Note: the PDK is modified. The flow below ran on ASAP7 with modified .lib files, in which the cells' delays, pin capacitances and power were randomly rescaled. The results are therefore not those of the original ASAP7. The other PDK files (.lef, .gds, wire RC) are unchanged.

## src/rtl/hpdcache_mem_read_responder.sv

```systemverilog
// Memory-side responder for HPDcache refill reads: serves one burst at a time from a
// single-port array with one-cycle read latency, through a two-entry credit-managed FIFO.
module hpdcache_mem_read_responder #(
    parameter int unsigned PA_WIDTH       = 49,
    parameter int unsigned BEAT_WIDTH     = 256,
    parameter int unsigned ID_WIDTH       = 4,
    parameter int unsigned LEN_WIDTH      = 3,
    parameter int unsigned ARR_ADDR_WIDTH = 12
) (
    input  logic                      clk_i,
    input  logic                      rst_i,

    input  logic                      req_valid_i,
    output logic                      req_ready_o,
    input  logic [PA_WIDTH-1:0]       req_addr_i,
    input  logic [LEN_WIDTH-1:0]      req_len_i,
    input  logic [ID_WIDTH-1:0]       req_id_i,

    output logic                      arr_req_o,
    output logic [ARR_ADDR_WIDTH-1:0] arr_addr_o,
    input  logic [BEAT_WIDTH-1:0]     arr_rdata_i,

    output logic                      resp_valid_o,
    input  logic                      resp_ready_i,
    output logic [BEAT_WIDTH-1:0]     resp_data_o,
    output logic [ID_WIDTH-1:0]       resp_id_o,
    output logic                      resp_last_o,
    output logic                      resp_error_o
);

    localparam int unsigned BEAT_BYTES = BEAT_WIDTH / 8;
    localparam int unsigned OFF_BITS   = $clog2(BEAT_BYTES);
    localparam int unsigned CNT_WIDTH  = LEN_WIDTH + 1;

    typedef enum logic [1:0] {
        ST_IDLE  = 2'd0,
        ST_BURST = 2'd1,
        ST_ERR   = 2'd2
    } state_e;

    state_e                    state_q, state_d;
    logic [ID_WIDTH-1:0]       id_q, id_d;
    logic [ARR_ADDR_WIDTH-1:0] beat_idx_q, beat_idx_d;
    logic [CNT_WIDTH-1:0]      issue_left_q, issue_left_d;
    logic                      inflight_q, inflight_d;
    logic                      inflight_last_q, inflight_last_d;

    logic [BEAT_WIDTH-1:0]     fifo_data_q [2];
    logic [BEAT_WIDTH-1:0]     fifo_data_d [2];
    logic [1:0]                fifo_last_q, fifo_last_d;
    logic                      fifo_wptr_q, fifo_wptr_d;
    logic                      fifo_rptr_q, fifo_rptr_d;
    logic [1:0]                fifo_cnt_q, fifo_cnt_d;

    logic                      req_fire;
    logic                      req_aligned;
    logic                      fifo_push;
    logic                      fifo_pop;
    logic                      last_pop;
    logic [2:0]                occ_after;
    logic                      issue_en;

    // Address bits above the array index are deliberately ignored.
    logic unused_addr_bits;
    assign unused_addr_bits = ^req_addr_i[PA_WIDTH-1:OFF_BITS+ARR_ADDR_WIDTH];

    always_comb begin
        req_fire    = req_valid_i && (state_q == ST_IDLE) && !rst_i;
        req_aligned = (req_addr_i[OFF_BITS-1:0] == '0);
        fifo_push   = inflight_q;
        fifo_pop    = (state_q == ST_BURST) && (fifo_cnt_q != 2'd0) && resp_ready_i;
        last_pop    = fifo_pop && fifo_last_q[fifo_rptr_q];
        // A slot freed by this cycle's pop may be reused by this cycle's issue.
        occ_after   = {1'b0, fifo_cnt_q} + {2'b00, inflight_q} - {2'b00, fifo_pop};
        issue_en    = (state_q == ST_BURST) && (issue_left_q != '0) && (occ_after < 3'd2);
    end

    always_ff @(posedge clk_i) begin
        if (rst_i) begin
            state_q <= ST_IDLE;
        end else begin
            state_q <= state_d;
        end
    end

    always_comb begin
        state_d = state_q;
        case (state_q)
            ST_IDLE: begin
                if (req_fire) begin
                    state_d = req_aligned ? ST_BURST : ST_ERR;
                end
            end
            ST_BURST: begin
                if (last_pop) begin
                    state_d = ST_IDLE;
                end
            end
            ST_ERR: begin
                if (resp_ready_i) begin
                    state_d = ST_IDLE;
                end
            end
            default: state_d = ST_IDLE;
        endcase
    end

    always_comb begin
        req_ready_o  = 1'b0;
        arr_req_o    = 1'b0;
        arr_addr_o   = beat_idx_q;
        resp_valid_o = 1'b0;
        resp_data_o  = '0;
        resp_id_o    = '0;
        resp_last_o  = 1'b0;
        resp_error_o = 1'b0;
        case (state_q)
            ST_IDLE: begin
                req_ready_o = !rst_i;
            end
            ST_BURST: begin
                arr_req_o = issue_en;
                if (fifo_cnt_q != 2'd0) begin
                    resp_valid_o = 1'b1;
                    resp_data_o  = fifo_data_q[fifo_rptr_q];
                    resp_id_o    = id_q;
                    resp_last_o  = fifo_last_q[fifo_rptr_q];
                end
            end
            ST_ERR: begin
                resp_valid_o = 1'b1;
                resp_id_o    = id_q;
                resp_last_o  = 1'b1;
                resp_error_o = 1'b1;
            end
            default: ;
        endcase
    end

    always_comb begin
        id_d            = id_q;
        beat_idx_d      = beat_idx_q;
        issue_left_d    = issue_left_q;
        inflight_d      = 1'b0;
        inflight_last_d = inflight_last_q;
        fifo_data_d     = fifo_data_q;
        fifo_last_d     = fifo_last_q;
        fifo_wptr_d     = fifo_wptr_q;
        fifo_rptr_d     = fifo_rptr_q;

        if (req_fire) begin
            id_d         = req_id_i;
            beat_idx_d   = req_addr_i[OFF_BITS +: ARR_ADDR_WIDTH];
            issue_left_d = req_aligned ? ({1'b0, req_len_i} + CNT_WIDTH'(1)) : '0;
        end

        if (issue_en) begin
            beat_idx_d      = beat_idx_q + ARR_ADDR_WIDTH'(1);
            issue_left_d    = issue_left_q - CNT_WIDTH'(1);
            inflight_d      = 1'b1;
            inflight_last_d = (issue_left_q == CNT_WIDTH'(1));
        end

        // Array data is valid exactly one cycle after its issue and is always captured.
        if (fifo_push) begin
            fifo_data_d[fifo_wptr_q] = arr_rdata_i;
            fifo_last_d[fifo_wptr_q] = inflight_last_q;
            fifo_wptr_d              = ~fifo_wptr_q;
        end

        if (fifo_pop) begin
            fifo_rptr_d = ~fifo_rptr_q;
        end

        fifo_cnt_d = fifo_cnt_q + {1'b0, fifo_push} - {1'b0, fifo_pop};
    end

    always_ff @(posedge clk_i) begin
        if (rst_i) begin
            id_q            <= '0;
            beat_idx_q      <= '0;
            issue_left_q    <= '0;
            inflight_q      <= 1'b0;
            inflight_last_q <= 1'b0;
            fifo_last_q     <= '0;
            fifo_wptr_q     <= 1'b0;
            fifo_rptr_q     <= 1'b0;
            fifo_cnt_q      <= 2'd0;
        end else begin
            id_q            <= id_d;
            beat_idx_q      <= beat_idx_d;
            issue_left_q    <= issue_left_d;
            inflight_q      <= inflight_d;
            inflight_last_q <= inflight_last_d;
            fifo_last_q     <= fifo_last_d;
            fifo_wptr_q     <= fifo_wptr_d;
            fifo_rptr_q     <= fifo_rptr_d;
            fifo_cnt_q      <= fifo_cnt_d;
        end
    end

    // Payload storage needs no reset: entries are only visible while counted as occupied.
    always_ff @(posedge clk_i) begin
        fifo_data_q <= fifo_data_d;
    end

endmodule

```

## config.mk

```make
export PLATFORM = asap7
export DESIGN_NAME = hpdcache_mem_read_responder
export DESIGN_NICKNAME = d
export VERILOG_FILES = /design/src/rtl/hpdcache_mem_read_responder.sv
export SDC_FILE = /design/constraint.sdc
export NUM_CORES = 1
export LEC_CHECK = 0
export ABC_AREA = 1
export BUFFER_PORTS_ARGS = -buffer_cell BUFx2_ASAP7_75t_R
export CORE_MARGIN = 1
export CORE_UTILIZATION = 40
export CORNER = WC
export CTS_CLUSTER_SIZE = 10
export DETAILED_ROUTE_END_ITERATION = 12
export GPL_TIMING_DRIVEN = 0
export SLEW_MARGIN = 20
export SYNTH_ARGS = -nofsm -noshare
export SYNTH_HDL_FRONTEND = slang
export SYNTH_SLANG_ARGS = --single-unit
export WC_NLDM_LIB_FILES = /design/modified/asap7sc7p5t_AO_RVT_SS_nldm_211120.lib /design/modified/asap7sc7p5t_INVBUF_RVT_SS_nldm_220122.lib /design/modified/asap7sc7p5t_OA_RVT_SS_nldm_211120.lib /design/modified/asap7sc7p5t_SIMPLE_RVT_SS_nldm_211120.lib /design/modified/asap7sc7p5t_SEQ_RVT_SS_nldm_220123.lib
```

## constraint.sdc

```tcl
# times in ps, capacitances in fF
create_clock -name clk_i -period 778 [get_ports clk_i]
set_input_delay 77.8 -clock clk_i [delete_from_list [all_inputs] [get_ports clk_i]]
set_output_delay 77.8 -clock clk_i [all_outputs]
set_load 10 [all_outputs]
```

## asap7_excerpts/config.mk

```make
# Excerpt of asap7/config.mk
# The design's config.mk overrides what is set with ?=.
export DONT_USE_CELLS          = *x1p*_ASAP7* *xp*_ASAP7*
export DONT_USE_CELLS          += SDF* ICG*
export IO_PLACER_H             ?= M4
export IO_PLACER_V             ?= M5
export PLACE_DENSITY ?= 0.60
export MIN_ROUTING_LAYER       ?= M2
export MIN_CLK_ROUTING_LAYER   ?= M4
export MAX_ROUTING_LAYER       ?= M7
```

## asap7_excerpts/tech.lef

```lef
# Excerpt of asap7/lef/asap7_tech_1x_201209.lef
LAYER M2
  TYPE ROUTING ;
  DIRECTION HORIZONTAL ;
  WIDTH 0.018 ;
  PITCH 0.045 0.036 ;
END M2
LAYER M3
  TYPE ROUTING ;
  DIRECTION VERTICAL ;
  PITCH 0.036 ;
  WIDTH 0.018 ;
END M3
LAYER M4
  TYPE ROUTING ;
  DIRECTION HORIZONTAL ;
  PITCH 0.048 ;
  WIDTH 0.024 ;
END M4
LAYER M5
  TYPE ROUTING ;
  DIRECTION VERTICAL ;
  PITCH 0.048 ;
  WIDTH 0.024 ;
END M5
LAYER M6
  TYPE ROUTING ;
  DIRECTION HORIZONTAL ;
  PITCH 0.064 ;
  WIDTH 0.032 ;
END M6
LAYER M7
  TYPE ROUTING ;
  DIRECTION VERTICAL ;
  PITCH 0.064 ;
  WIDTH 0.032 ;
  TYPE ROUTING ;
  DIRECTION VERTICAL ;
END M7
# Excerpt of asap7/lef/asap7sc7p5t_28_R_1x_220121a.lef
SITE asap7sc7p5t
  CLASS CORE ;
  SIZE 0.054 BY 0.270 ;
END asap7sc7p5t
```

## asap7_excerpts/setRC.tcl

```tcl
# Excerpt of asap7/setRC.tcl
# kohm/um and fF/um, for estimates until the routed wires are extracted.
set_layer_rc -layer M2 -resistance 4.62311E-02 -capacitance 1.84542E-01
set_layer_rc -layer M3 -resistance 3.63251E-02 -capacitance 1.53955E-01
set_layer_rc -layer M4 -resistance 2.03083E-02 -capacitance 1.89434E-01
set_layer_rc -layer M5 -resistance 1.93005E-02 -capacitance 1.71593E-01
set_layer_rc -layer M6 -resistance 1.18619E-02 -capacitance 1.76146E-01
set_layer_rc -layer M7 -resistance 1.25311E-02 -capacitance 1.47030E-01
set_wire_rc -signal -resistance 3.23151E-02 -capacitance 1.73323E-01
set_wire_rc -clock -resistance 5.13971E-02 -capacitance 1.44549E-01
```

## asap7_excerpts/modified/cells.lib

```liberty
/* Modified .lib (not the original ASAP7 values) */
/* Excerpt of the modified library that the flow read. Cells: for some kinds of gate, the type with
   the most instances after synthesis of the first run. Some cells of the worst setup path after
   synthesis of the first run are included. Delay tables are given for some arcs of that path, cut
   to the rows and columns near its slews and loads. Further tables are examples, with their first
   few index points only. All files have the units and conditions of the first. Other cells,
   attributes and tables are omitted. */
/* /design/modified/asap7sc7p5t_AO_RVT_SS_nldm_211120.lib (modified) */
library (asap7sc7p5t_AO_RVT_SS_nldm_211120) {
  delay_model : table_lookup;
  capacitive_load_unit (1,ff);
  leakage_power_unit : "1pW";
  time_unit : "1ps";
  voltage_unit : "1V";
  nom_voltage : 0.63;
  lu_table_template (delay_template_7x7_x1) {
    variable_1 : input_net_transition;
    variable_2 : total_output_net_capacitance;
  }
  power_lut_template (power_template_7x7_x1) {
    variable_1 : input_transition_time;
    variable_2 : total_output_net_capacitance;
  }
  cell (AO21x1_ASAP7_75t_R) {
    area : 0.08748;
    leakage_power () {
      value : 781.829;
    }
    pin (Y) {
      direction : output;
      function : "(A1 * A2) + (B)";
      timing () {
        related_pin : "A1";
        timing_sense : positive_unate;
        timing_type : combinational;
        cell_rise (delay_template_7x7_x1) {
          index_1 ("5, 10");
          index_2 ("0.72, 1.44, 2.88");
          values ( \
            "23.7945, 28.8578, 38.1864", \
            "25.0121, 30.0784, 39.4057" \
          );
        }
      }
      internal_power () {
        related_pin : "B";
        when : "(!A1 * !A2)";
        rise_power (power_template_7x7_x1) {
          index_1 ("5, 10, 20");
          index_2 ("0.72, 1.44, 2.88");
          values ( \
            "0.0999066, 0.103184, 0.105689", \
            "0.0970126, 0.100417, 0.103158", \
            "0.0916917, 0.0947038, 0.0981144" \
          );
        }
      }
    }
    pin (A1) {
      direction : input;
      capacitance : 0.730599;
      rise_capacitance : 0.730599;
      fall_capacitance : 0.720025;
    }
    pin (A2) {
      direction : input;
      capacitance : 0.750118;
      rise_capacitance : 0.74978;
      fall_capacitance : 0.750118;
    }
    pin (B) {
      direction : input;
      capacitance : 0.75138;
      rise_capacitance : 0.745984;
      fall_capacitance : 0.75138;
    }
  }
}
/* /design/modified/asap7sc7p5t_INVBUF_RVT_SS_nldm_220122.lib (modified) */
library (asap7sc7p5t_INVBUF_RVT_SS_nldm_211120) {
  lu_table_template (delay_template_7x7_x1) {
    variable_1 : input_net_transition;
    variable_2 : total_output_net_capacitance;
  }
  cell (BUFx2_ASAP7_75t_R) {
    area : 0.0729;
    leakage_power () {
      value : 961.809;
    }
    pin (Y) {
      direction : output;
      function : "A";
      timing () {
        related_pin : "A";
        timing_sense : positive_unate;
        timing_type : combinational;
        cell_rise (delay_template_7x7_x1) {
          index_1 ("20, 40, 80");
          index_2 ("5.76, 11.52, 23.04");
          values ( \
            "54.2563, 76.8713, 121.643", \
            "62.526, 85.0395, 129.822", \
            "75.1916, 97.8638, 142.499" \
          );
        }
      }
    }
    pin (A) {
      direction : input;
      capacitance : 0.673645;
      rise_capacitance : 0.673645;
      fall_capacitance : 0.673479;
    }
  }
  cell (INVx1_ASAP7_75t_R) {
    area : 0.04374;
    leakage_power () {
      value : 297.006;
    }
    pin (Y) {
      direction : output;
      function : "!A";
      timing () {
        related_pin : "A";
        timing_sense : negative_unate;
        timing_type : combinational;
        cell_rise (delay_template_7x7_x1) {
          index_1 ("40, 80");
          index_2 ("2.88, 5.76, 11.52");
          values ( \
            "28.4175, 42.617, 70.8533", \
            "38.4415, 54.3146, 82.6387" \
          );
        }
      }
    }
    pin (A) {
      direction : input;
      capacitance : 0.572978;
      rise_capacitance : 0.572978;
      fall_capacitance : 0.572331;
    }
  }
}
/* /design/modified/asap7sc7p5t_OA_RVT_SS_nldm_211120.lib (modified) */
library (asap7sc7p5t_OA_RVT_SS_nldm_211120) {
  lu_table_template (delay_template_7x7_x1) {
    variable_1 : input_net_transition;
    variable_2 : total_output_net_capacitance;
  }
  cell (OA21x2_ASAP7_75t_R) {
    area : 0.10206;
    leakage_power () {
      value : 2146.28;
    }
    pin (Y) {
      direction : output;
      function : "(A1 * B) + (A2 * B)";
      timing () {
        related_pin : "A2";
        timing_sense : positive_unate;
        timing_type : combinational;
        cell_fall (delay_template_7x7_x1) {
          index_1 ("20, 40, 80");
          index_2 ("5.76, 11.52");
          values ( \
            "55.8561, 71.4651", \
            "61.9697, 77.561", \
            "73.3716, 89.0472" \
          );
        }
      }
    }
    pin (A1) {
      direction : input;
      capacitance : 0.656646;
      rise_capacitance : 0.650664;
      fall_capacitance : 0.656646;
    }
    pin (A2) {
      direction : input;
      capacitance : 0.694943;
      rise_capacitance : 0.694943;
      fall_capacitance : 0.693946;
    }
    pin (B) {
      direction : input;
      capacitance : 0.680458;
      rise_capacitance : 0.680458;
      fall_capacitance : 0.6727;
    }
  }
}
/* /design/modified/asap7sc7p5t_SIMPLE_RVT_SS_nldm_211120.lib (modified) */
library (asap7sc7p5t_SIMPLE_RVT_SS_nldm_211120) {
  lu_table_template (delay_template_7x7_x1) {
    variable_1 : input_net_transition;
    variable_2 : total_output_net_capacitance;
  }
  power_lut_template (power_template_7x7_x1) {
    variable_1 : input_transition_time;
    variable_2 : total_output_net_capacitance;
  }
  cell (AND3x1_ASAP7_75t_R) {
    area : 0.08748;
    leakage_power () {
      value : 949.914;
    }
    pin (Y) {
      direction : output;
      function : "(A * B * C)";
      timing () {
        related_pin : "A";
        timing_sense : positive_unate;
        timing_type : combinational;
        cell_rise (delay_template_7x7_x1) {
          index_1 ("5, 10");
          index_2 ("0.72, 1.44, 2.88");
          values ( \
            "28.4794, 33.6603, 42.6482", \
            "29.5544, 34.7047, 43.7184" \
          );
        }
      }
    }
    pin (A) {
      direction : input;
      capacitance : 0.592561;
      rise_capacitance : 0.59081;
      fall_capacitance : 0.592561;
    }
    pin (B) {
      direction : input;
      capacitance : 0.552024;
      rise_capacitance : 0.552024;
      fall_capacitance : 0.542143;
    }
    pin (C) {
      direction : input;
      capacitance : 0.55117;
      rise_capacitance : 0.55117;
      fall_capacitance : 0.53938;
    }
  }
  cell (NAND2x1_ASAP7_75t_R) {
    area : 0.08748;
    leakage_power () {
      value : 540.547;
    }
    pin (Y) {
      direction : output;
      function : "(!A) + (!B)";
      timing () {
        related_pin : "A";
        timing_sense : negative_unate;
        timing_type : combinational;
        cell_rise (delay_template_7x7_x1) {
          index_1 ("5, 10");
          index_2 ("0.72, 1.44, 2.88");
          values ( \
            "16.3039, 21.4736, 31.5953", \
            "18.0948, 23.3089, 33.4725" \
          );
        }
      }
    }
    pin (A) {
      direction : input;
      capacitance : 1.30411;
      rise_capacitance : 1.30411;
      fall_capacitance : 1.25831;
    }
    pin (B) {
      direction : input;
      capacitance : 1.30347;
      rise_capacitance : 1.30334;
      fall_capacitance : 1.30347;
    }
  }
  cell (NOR2x1_ASAP7_75t_R) {
    area : 0.08748;
    leakage_power () {
      value : 568.063;
    }
    pin (Y) {
      direction : output;
      function : "(!A * !B)";
      timing () {
        related_pin : "B";
        timing_sense : negative_unate;
        timing_type : combinational;
        cell_fall (delay_template_7x7_x1) {
          index_1 ("40, 80, 160");
          index_2 ("0.72, 1.44, 2.88");
          values ( \
            "14.8303, 18.5772, 24.4294", \
            "20.0836, 25.3589, 33.3899", \
            "27.6759, 34.8715, 46.1886" \
          );
        }
      }
      internal_power () {
        related_pin : "B";
        rise_power (power_template_7x7_x1) {
          index_1 ("5, 10");
          index_2 ("0.72, 1.44, 2.88");
          values ( \
            "0.243526, 0.24707, 0.249016", \
            "0.236996, 0.241248, 0.244804" \
          );
        }
      }
    }
    pin (A) {
      direction : input;
      capacitance : 1.27868;
      rise_capacitance : 1.24181;
      fall_capacitance : 1.27868;
    }
    pin (B) {
      direction : input;
      capacitance : 1.29969;
      rise_capacitance : 1.29969;
      fall_capacitance : 1.29735;
    }
  }
  cell (OR3x1_ASAP7_75t_R) {
    area : 0.08748;
    leakage_power () {
      value : 612.887;
    }
    pin (Y) {
      direction : output;
      function : "(A) + (B) + (C)";
      timing () {
        related_pin : "A";
        timing_sense : positive_unate;
        timing_type : combinational;
        cell_rise (delay_template_7x7_x1) {
          index_1 ("5, 10, 20");
          index_2 ("0.72, 1.44, 2.88");
          values ( \
            "20.4058, 25.5754, 35.4813", \
            "22.2558, 27.4507, 37.4033", \
            "25.945, 31.1124, 40.9518" \
          );
        }
      }
    }
    pin (A) {
      direction : input;
      capacitance : 0.801801;
      rise_capacitance : 0.801801;
      fall_capacitance : 0.800721;
    }
    pin (B) {
      direction : input;
      capacitance : 0.745918;
      rise_capacitance : 0.736291;
      fall_capacitance : 0.745918;
    }
    pin (C) {
      direction : input;
      capacitance : 0.746679;
      rise_capacitance : 0.733635;
      fall_capacitance : 0.746679;
    }
  }
  cell (XOR2x2_ASAP7_75t_R) {
    area : 0.16038;
    leakage_power () {
      value : 2073.66;
    }
    pin (Y) {
      direction : output;
      function : "(A * !B) + (!A * B)";
      timing () {
        related_pin : "A";
        timing_sense : positive_unate;
        timing_type : combinational;
        when : "!B";
        cell_rise (delay_template_7x7_x1) {
          index_1 ("5, 10");
          index_2 ("1.44, 2.88");
          values ( \
            "43.0875, 51.0515", \
            "44.9874, 52.9344" \
          );
        }
      }
    }
    pin (A) {
      direction : input;
      capacitance : 0.906563;
      rise_capacitance : 0.838352;
      fall_capacitance : 0.906563;
    }
    pin (B) {
      direction : input;
      capacitance : 0.964237;
      rise_capacitance : 0.964237;
      fall_capacitance : 0.955673;
    }
  }
}
/* /design/modified/asap7sc7p5t_SEQ_RVT_SS_nldm_220123.lib (modified) */
library (asap7sc7p5t_SEQ_RVT_SS_nldm_220123) {
  lu_table_template (delay_template_7x7) {
    variable_1 : input_net_transition;
    variable_2 : total_output_net_capacitance;
  }
  power_lut_template (passive_power_template_7x1) {
    variable_1 : input_transition_time;
  }
  cell (DFFHQNx1_ASAP7_75t_R) {
    area : 0.2916;
    leakage_power () {
      value : 2140.8;
    }
    pin (QN) {
      direction : output;
      function : "IQN";
      timing () {
        related_pin : "CLK";
        timing_sense : non_unate;
        timing_type : rising_edge;
        cell_fall (delay_template_7x7) {
          index_1 ("5, 10");
          index_2 ("0.72, 1.44, 2.88");
          values ( \
            "82.732, 92.7018, 108.395", \
            "84.9074, 94.8721, 110.581" \
          );
        }
      }
    }
    pin (CLK) {
      direction : input;
      capacitance : 0.531499;
      rise_capacitance : 0.531415;
      fall_capacitance : 0.531499;
      internal_power () {
        when : "(!D * !QN)";
        fall_power (passive_power_template_7x1) {
          index_1 ("5, 10");
          values ( \
            "0.532536, 0.530055" \
          );
        }
      }
    }
    pin (D) {
      direction : input;
      capacitance : 0.624424;
      rise_capacitance : 0.624424;
      fall_capacitance : 0.617202;
    }
    ff (IQN,IQNN) {
      clocked_on : "CLK";
      next_state : "!D";
    }
  }
}
```

Results with the modified .lib:
* Yosys cells after proc, flatten, opt, wreduce, memory -nomap -nowiden
Cells that the tools add are included.
W data, S select, Z words.
** Word-level totals
- Register bits :: 542
- Output and inout bits :: 277
- Input port bits :: 316
- Word-level logic and storage cells :: 85
** Cells by class
- Muxes and demuxes :: 33
- Reduce and logical (&&, ||, !) cells :: 16
- Bitwise operators :: 4
- Add/subtract/negate cells :: 7
- Equal/unequal tests :: 6
- Order comparisons :: 7
** Operator list (number)
- $mux W256 :: 6
- $bwmux W512 :: 1
- $demux W256 S1 :: 1
- $mux W12 :: 2
- $mux W4 :: 4
- $add A12 B1 Y12 const B :: 1
- $logic_and A1 B1 Y1 :: 9
- $mux W1 :: 9
- $mux W2 :: 4
- $pmux W4 S2 :: 1
- $ne A2 B2 Y1 const B :: 3
- $pmux W2 S3 :: 1
- $logic_not A5 Y1 :: 1
- $add A3 B1 Y4 const B :: 1
- $eq A4 B1 Y1 const B :: 1
- $ge A2 B2 Y1 const B :: 2
- $lt A1 B2 Y1 const B :: 2
- $not A1 Y2 :: 2
- $pmux W1 S2 :: 2
- $reduce_bool A2 Y1 :: 2
- $reduce_bool A4 Y1 :: 1
- $sub A4 B1 Y4 const B :: 1
- $add A2 B1 Y3 :: 1
- $lt A3 B2 Y1 const B :: 1
- 13 further kinds :: 14

* Logic depth before layout (Yosys ltp)
Gate-level depths: netlist of the first run.
- Depth after elaboration :: 7
- Gate-level depth with buffers :: 14

* Worst setup path after synthesis of the first run
Ideal clock, no wire load.
- Kind :: flip-flop to output port
- Start :: register fifo_rptr_q
- End :: output port resp_data_o[10]
- Data arrival time :: 441.5 ps
- Cell stages (with the launch flop) :: 7
- Path buffers :: 3
- Setup slack :: 258.7 ps
- Cells stage by stage :: DFFHQNx1 -> BUFx2 -> INVx1 -> BUFx3 -> BUFx2 -> NOR2x1 -> OA21x2
** On the way
- Longest elaborated chain between the ends :: 6
** RTL lines
- start: declaration :: line 52 : logic fifo_rptr_q, fifo_rptr_d;
- start signal: assignment :: line 197 : fifo_rptr_q <= fifo_rptr_d;
- $not A1 Y2 (not written as such) :: line 125 : resp_data_o = fifo_data_q[fifo_rptr_q];
- $mux W256 (not written as such) (3 in a row) :: line 125
- $mux W256 :: line 123 : if (fifo_cnt_q != 2'd0) begin
- $mux W256 :: line 117 : case (state_q)
- end: declaration :: line 25 : output logic [BEAT_WIDTH-1:0] resp_data_o,
No other way between the ends. The select of a mux whose other input is x is not followed.

* Worst setup path after layout of the first run
- Start :: register state_q[1]
- End :: output port resp_data_o[75]
** On the way
- Longest elaborated chain between the ends :: 2
** RTL lines
- start: declaration :: line 41 : state_e state_q, state_d;
- start signal: assignment :: line 82 : state_q <= state_d;
- $eq A2 B1 Y1 :: line 117
- $mux W256 :: line 117
No other way between the ends.

* Cells and area after synthesis of the first run, for the excerpt's cell types
** Instances and area
- NOR2x1 :: number 1081, total area 94.566 um^2
- DFFHQNx1 :: number 542, total area 158.047 um^2
- AO21x1 :: number 532, total area 46.539 um^2
- OA21x2 :: number 261, total area 26.638 um^2
- BUFx2 :: number 172, total area 12.539 um^2
- INVx1 :: number 34, total area 1.487 um^2
- AND3x1 :: number 30, total area 2.624 um^2
- XOR2x2 :: number 9, total area 1.443 um^2
- OR3x1 :: number 3, total area 0.262 um^2
- NAND2x1 :: number 2, total area 0.175 um^2
- types not in the excerpt (18) :: number 95, total area 10.585 um^2
- total :: number 2761, total area 354.906 um^2

* Slew, load and delay along the worst setup path after synthesis of the first run
Ideal clock, no wire load.
** Start of the path
- Kind :: flip-flop to output port
- Clock arrival at the launching flip-flop :: 0.0 ps
** Arcs
- DFFHQNx1 :: timing arc CLK to QN, transitions rise to fall, input slew 0.0 ps, load capacitance 0.67 fF, cell delay 79.9 ps
- BUFx2 :: timing arc A to Y, transitions fall to fall, input slew 36.0 ps, load capacitance 5.26 fF, cell delay 60.2 ps
- INVx1 :: timing arc A to Y, transitions fall to rise, input slew 40.4 ps, load capacitance 4.15 fF, cell delay 34.8 ps
- BUFx3 :: timing arc A to Y, transitions rise to rise, input slew 50.7 ps, load capacitance 11.74 fF, cell delay 72.8 ps
- BUFx2 :: timing arc A to Y, transitions rise to rise, input slew 74.6 ps, load capacitance 13.00 fF, cell delay 101.8 ps
- NOR2x1 :: timing arc B to Y, transitions rise to fall, input slew 118.0 ps, load capacitance 0.69 fF, cell delay 23.5 ps
- OA21x2 :: timing arc A2 to Y, transitions fall to fall, input slew 23.8 ps, load capacitance 10.00 fF, cell delay 68.5 ps
** At the end point
- Data arrival time :: 441.5 ps
- Required time :: 700.2 ps
- Setup slack :: 258.7 ps

Results with the modified .lib:
==> results of run 1 <==
cells in the final DEF (no fill, tap or decap), drive strengths merged:
master / n
BUF: 2130
NAND2: 2
AND3: 31
OA21: 261
AOI211: 1
NOR3: 10
AND2: 19
AOI21: 14
DFFHQN: 542
OR3: 3
CKINVDC: 1
AND4: 2
XNOR2: 1
INV: 39
NOR2: 1085
AO21: 532
XOR2: 9
OAI21: 4
worst register-to-register path, stage delays in order (launching register included):
cell and delay [ps]:
DFFHQNx1 108, BUFx2 63, NAND2x1 23, AND4x1 50, OAI21x1 26, OAI21x1 41
BUFx2 66, OAI21x1 22, BUFx5 73, NOR2x1 17, INVx1 14, AOI21x1 18
BUFx2 41
report_power, final:
part | internal (mW) | switching, mW | total [mW]
registers | 0.831 | 0.0375 | 0.869
clock network | 0.436 | 0.304 | 0.741
logic | 0.152 | 0.0916 | 0.247
total | 1.42 | 0.434 | 1.86
what timing repair did:
item | CTS | global route
hold buffers | 735 | 560
hold endpoints to repair | 542 | 277
setup endpoints to repair | 255 | 250
resized for setup | 144 | 185
setup buffers | 5 | 0
pin swaps | 1 | 0
gates cloned | 1 | 0
registers in the layout (all words and copies together) (netlist names):
signal           cells
fifo_data_q        512
arr_addr_o          12
id_q                 4
issue_left_q         4
fifo_cnt_q           2
fifo_last_q          2
state_q              2
fifo_push            1
fifo_rptr_q          1
fifo_wptr_q          1
inflight_last_q      1
how the worst max path moves through the flow:
| stage | start | to | slack, ps | cells after the start |
|---|---|---|---|---|
| floorplan | fifo_rptr_q$_SDFFE_PP0P_ | resp_data_o[10] | 259 | 6 |
| global placement | fifo_rptr_q$_SDFFE_PP0P_ | resp_data_o[191] | 118 | 7 |
| detailed placement | fifo_rptr_q$_SDFFE_PP0P_ | resp_data_o[191] | 113 | 7 |
| CTS | fifo_rptr_q$_SDFFE_PP0P_ | resp_data_o[177] | -9 | 6 |
| global route | state_q[1]$_SDFFE_PP0P_ | resp_data_o[75] | -13 | 8 |
| finish | state_q[1]$_SDFFE_PP0P_ | resp_data_o[75] | 17 | 8 |
layout make-up:
type	instances	area share
Buffer	208	0.0385
Tap cell	276	0.0153
Timing Repair Buffer	1861	0.263
Clock buffer	61	0.0359
Clock inverter	3	0.00169
Sequential cell	542	0.301
Multi-Input combinational cell	1974	0.341
Inverter	37	0.00325
through the flow:
stage          instances  setup WS (ps)
3_5_place_dp        3597            113
6_report            4962           17.1
5_1_grt             4962          -12.5
2_1_floorplan       2761            259
4_1_cts             4402          -8.54
3_3_place_gp        3597            118
per-layer routing:
metal	up-vias	track usage	routed length [um]	part of all wire
M7	-	0	2	0.00018
M6	4	0	7	0.00064
M5	10	0.0372	450	0.041
M4	449	0.0473	1220	0.11
M3	1956	0.243	5320	0.48
M2	17000	0.263	3980	0.36
M1	12700	-	-	-
cell families (layout without fill, tap and decap cells):
| group | count (synthesis) | in the layout |
|---|---|---|
| XOR/XNOR | 10 | 10 |
| buffers and inverters | 245 | 2170 |
| flip-flops | 542 | 542 |
| AO/OA/AOI/OAI | 812 | 812 |
| AND/OR/NAND/NOR | 1152 | 1152 |
==> run_results.csv, run 1 <==
group,metric,value,unit
status,status,"complete, no violations",
timing,hold_viol,0,
worst_setup_path,rrSetupSlack,165,ps
worst_setup_path,crit_chain,"INVx2, NOR2x1, INVx3, NOR2x2, BUFx6f, BUFx3, OA21x2, BUFx2",
finish,multi_input_area,179,um2
logic_synthesis,synth_top_cell_by_area,"DFFHQNx1",
placement,io_buffers,560,
timing,rsz0062_at_grt,"yes",
placement,placed_area,404,um2
pwr,leakage,4460,nW
logic_synthesis,synth-seq-cells,542,
logic_synthesis,yosysWarnings,1,
worst_setup_path,worstPathMaxFanout,10,
worst_hold_path,min_to,"fifo_data_q[372]$_DFFE_PP_",
logic_synthesis,synthesis.nets,3077,
placement,gp_congestion,0.575,
clock_tree,max-clock-path-buffers,3,
finish,num-fill-cells,4444,
clock_tree,htree_levels,2,
finish,regArea,158,um2
worst_hold_path,holdCritPathClass,"in2reg",
job,drv_cap,0,
routing,viasPerCell,6.48,
routing,first_pass_iters,4,
pwr,power,1.86,mW
timing,skew,36.5,ps
clock_tree,clk_pin_slew_worst_paths,25,ps
logic_synthesis,synth_common_cells,"NOR2x1 (1,081), DFFHQNx1 (542), AO21x1 (532)",
logic_synthesis,syn_inst,2761,
timing,fmax,1310,MHz
finish,area_growth,47.9,%
worst_setup_path,reg2reg_to,"arr_addr_o[10]$_SDFFE_PP0P_",
worst_setup_path,r2r_cells,12,
grt,grt.overflow.total,0,
timing,post-route-period-util,0.978,
logic_synthesis,ys_seq_area_frac,0.445,
logic_synthesis,synth_fa_ha_area_frac,0,
timing,slew_viol_final,0,
worst_setup_path,slowest_stage,"DFFHQNx1",
worst_setup_path,r2r-start,"fifo_cnt_q[0]$_SDFF_PP0_",
clock_tree,cts_tree,"done",
logic_synthesis,synth-compound-area-share,0.213,
routing,wire_per_inst,2.21,um
clock_tree,clock-sinks,542,
routing,drt_iter0_drc,405,
logic_synthesis,synth_area_leaders,"DFFHQNx1 (45%), NOR2x1 (27%), AO21x1 (13%)",
timing,tns,0,ps
timing,hold_ws,10.1,ps
routing,ant_nets,0,
timing,period_minus_slack,761,ps
die,std_cell_rows,110,
logic_synthesis,ys_async_sr_fraction,0,
worst_setup_path,critical_path_required,700,ps
routing,vias,32100,
worst_setup_path,max_stage_delay,109,ps
worst_setup_path,critPathArrivalTime,683,ps
logic_synthesis,ys.flop_type,"DFFHQNx1",
worst_setup_path,critPathLaunchType,"register",
logic_synthesis,avgSynthCellArea,0.129,um2
logic_synthesis,yosysMostFrequentCell,"NOR2x1",
timing,slew_headroom,0.461,
worst_setup_path,crit_buf_inv,5,
grt,grt_pass1_wl,15.5,mm
worst_setup_path,cp-end-kind,"output pin",
worst_hold_path,holdCritStartpoint,"arr_rdata_i[116]",
pwr,powerDensity,3540,nW/um2
die,start_util,0.402,
clock_tree,clk_latency,213,ps
logic_synthesis,synth_comb_area_leader,"simple AND/OR/NAND/NOR gates",
finish,fin_util,0.594,
clock_tree,cts_root_buf,"BUFx8",
logic_synthesis,ys_types,28,
logic_synthesis,synth_xor_area_frac,0.00452,
worst_setup_path,worst-setup-path-type,"reg2out",
logic_synthesis,yosys.area_share.simple,0.288,
grt,grt_max_degree,17,
grt,grt_usage,0.121,
finish,num_antenna_cells,0,
clock_tree,numCtsBuffers,60,
routing,wirelength,11.0,mm
grt,grt_pass1_vias,28700,
placement,dp_hpwl,7.35,mm
finish,nNetsFinal,5000,
worst_setup_path,crit_family,"buffers and inverters",
timing,finalSetupViolCount,0,
die,core_area,884,um2
logic_synthesis,synth_top_area_share,0.445,
logic_synthesis,synth_area,355,um2
routing,drc_errors,0,
die,dieHeight,31.8,um
die,die_x,31.8,um
finish,drive_above_1_share,0.519,
timing,worst_slew_pin_slew,172,ps
worst_hold_path,holdPathStages,5,
die,die_area,1010,um2
pwr,vdd_ir_drop_max,2.55,mV
finish,final_design_area_no_fill,525,um2
die,ioPinCount,593,
(Power assumes the default switching activity.)
==> run 2: changes to the inputs <==
--- a/config.mk
+++ b/config.mk
@@ -10,7 +10,8 @@
 export CORE_MARGIN = 1
 export CORE_UTILIZATION = 40
 export CORNER = WC
-export CTS_CLUSTER_SIZE = 10
+export CTS_BUF_LIST = BUFx16f_ASAP7_75t_R
+export CTS_CLUSTER_SIZE = 20
 export DETAILED_ROUTE_END_ITERATION = 12
 export GPL_TIMING_DRIVEN = 0
 export SLEW_MARGIN = 20
Results with the modified .lib:
==> run 2 against run 1 <==
Net effect:
- utilization decreased by 7.9 points
- first-iteration DRC count shrank 2.0%
- via count fell by 12%
- non-clock buffer count shrank 758
- fmax up 0.60%
- sequential cell count did not move
==> run_results.csv, run 2 (synthesis gave the netlist of run 1 again) <==
group,metric,value,unit
timing,finalSetupViolCount,0,
routing,viasPerCell,6.79,
pwr,power,1.53,mW
routing,first_pass_iters,5,
clock_tree,clk_latency,158,ps
job,drv_cap,0,
timing,worst_slew_pin_slew,170,ps
pwr,leakage,3700,nW
status,status,"complete, no violations",
die,die_area,1010,um2
finish,area_growth,28.3,%
placement,dpl_worst_slack,113,ps
timing,setup_ws,21.6,ps
placement,dp_cells,3597,
worst_setup_path,max_stage_delay,128,ps
placement,dp_hpwl,7.35,mm
routing,wirelength,9.99,mm
timing,post-route-period-util,0.972,
worst_setup_path,crit_chain,"NOR2x1, INVx3, NOR2x1, BUFx5, BUFx3, OA21x2, BUFx2",
clock_tree,cts_tree,"done",
timing,period_minus_slack,756,ps
pwr,vdd_ir_drop_max,2.26,mV
clock_tree,cts_root_buf,"BUFx16f",
clock_tree,max-clock-path-buffers,3,
finish,multi_input_area,179,um2
routing,wire_per_inst,2.39,um
placement,placed_area,404,um2
routing,vias,28300,
worst_setup_path,critPathArrivalTime,679,ps
die,std_cell_rows,110,
finish,layout_commonest_cell,"BUFx2",
worst_setup_path,critPathLaunchType,"register",
finish,num-fill-cells,4706,
die,core_area,884,um2
timing,hold_ws,11.5,ps
timing,slew_headroom,0.469,
die,start_util,0.402,
clock_tree,clk_pin_slew_worst_paths,31,ps
finish,regArea,158,um2
timing,slew_viol_final,0,
grt,grt_usage,0.115,
grt,grt_max_degree,21,
timing,rsz0062_at_grt,"yes",
die,dieHeight,31.8,um
worst_setup_path,crit_family,"buffers and inverters",
clock_tree,htree_levels,1,
finish,drive_above_1_share,0.422,
clock_tree,clock-sinks,542,
finish,most-common-layout-cells,"BUFx2 (1,200), NOR2x1 (1,081), DFFHQNx1 (542)",
worst_setup_path,worstPathMaxFanout,10,
worst_hold_path,holdCritPathClass,"in2reg",
grt,grt_pass1_vias,27200,
worst_setup_path,critical_path_required,700,ps
finish,largest_reg_flops,512,
routing,drt_iter0_drc,397,
worst_setup_path,cp-end-kind,"output pin",
routing,drc_errors,0,
worst_setup_path,crit_buf_inv,4,
placement,io_buffers,560,
grt,grt.overflow.total,0,
finish,num_antenna_cells,0,
finish,top_register,"fifo_data_q",
worst_setup_path,path_common_cell,"NOR2x1",
finish,instances_no_fill,4173,
pwr,powerDensity,3370,nW/um2
timing,hold_viol,0,
timing,fmax,1320,MHz
timing,skew,21.5,ps
die,ioPinCount,593,
finish,nNetsFinal,4213,
placement,gp_congestion,0.575,
finish,final_design_area_no_fill,455,um2
routing,ant_nets,0,
die,die_x,31.8,um
worst_setup_path,worst-setup-path-type,"reg2out",
clock_tree,numCtsBuffers,31,
grt,grt_pass1_wl,14.8,mm
worst_setup_path,slowest_stage,"DFFHQNx1",
[run 2: changes by cell type in the layout (fill, tap and decap cells not counted), sizes merged]
cell	delta
BUF	-788
INV	-1
[run 2: repair_timing]
action | 4_1_cts | 5_1_grt
endpoints found under the hold margin | 533 | 0
resized for setup | 67 | 30
pin swaps | 0 | 0
setup endpoints to repair | 221 | 230
hold buffers | 540 | 0
setup buffers | 3 | 0
gates cloned | 0 | 0
[run 2: stage by stage]
step                      utilization  TNS, ps
after CTS                       0.515     -638
after floorplan                     -        0
after global placement          0.457        0
after global routing            0.515    -27.0
after detailed placement        0.457        0
final                           0.515        0
[run 2: where the power goes]
group / switching, mW / internal (mW) / total, mW
Combinational: 0.0742 / 0.115 / 0.192
Sequential: 0.0373 / 0.828 / 0.867
Clock: 0.250 / 0.224 / 0.475
[run 2: worst paths after layout]
path	start	end	slack (ps)	cells past startpoint
worst min register to register	fifo_last_q[1]$_SDFFE_PP0P_	fifo_last_q[1]$_SDFFE_PP0P_	95	1
worst max register to register	fifo_push$_SDFF_PP0_	fifo_data_q[360]$_DFFE_PP_	224	7
worst min-delay path	req_addr_i[2]	issue_left_q[1]$_SDFFE_PP0P_	11	6
worst max-delay path	state_q[0]$_SDFFE_PP0P_	resp_data_o[148]	22	7
[run 2: final cells by class]
class | count | area share
Tap cell | 276 | 0.0177
Buffer | 208 | 0.0387
Inverter | 37 | 0.00371
Clock inverter | 2 | 0.00109
Multi-Input combinational cell | 1974 | 0.393
Clock buffer | 31 | 0.0218
Timing Repair Buffer | 1103 | 0.177
Sequential cell | 542 | 0.347
[run 2: metal layers]
metal | up-vias | global-route usage | wire length [um]
M4 | 364 | 0.0387 | 1060
M1 | 11200 | - | -
M3 | 1649 | 0.233 | 4650
M6 | 2 | 0 | 4
M2 | 15100 | 0.260 | 3810
M5 | 6 | 0.0285 | 470
M7 | - | 0 | 0
[run 2: tightest hold or removal path, delay by kind of cell]
kind | cells | cell delay, ps
buffers and inverters | 1 | 24
AND/OR/NAND/NOR | 5 | 90
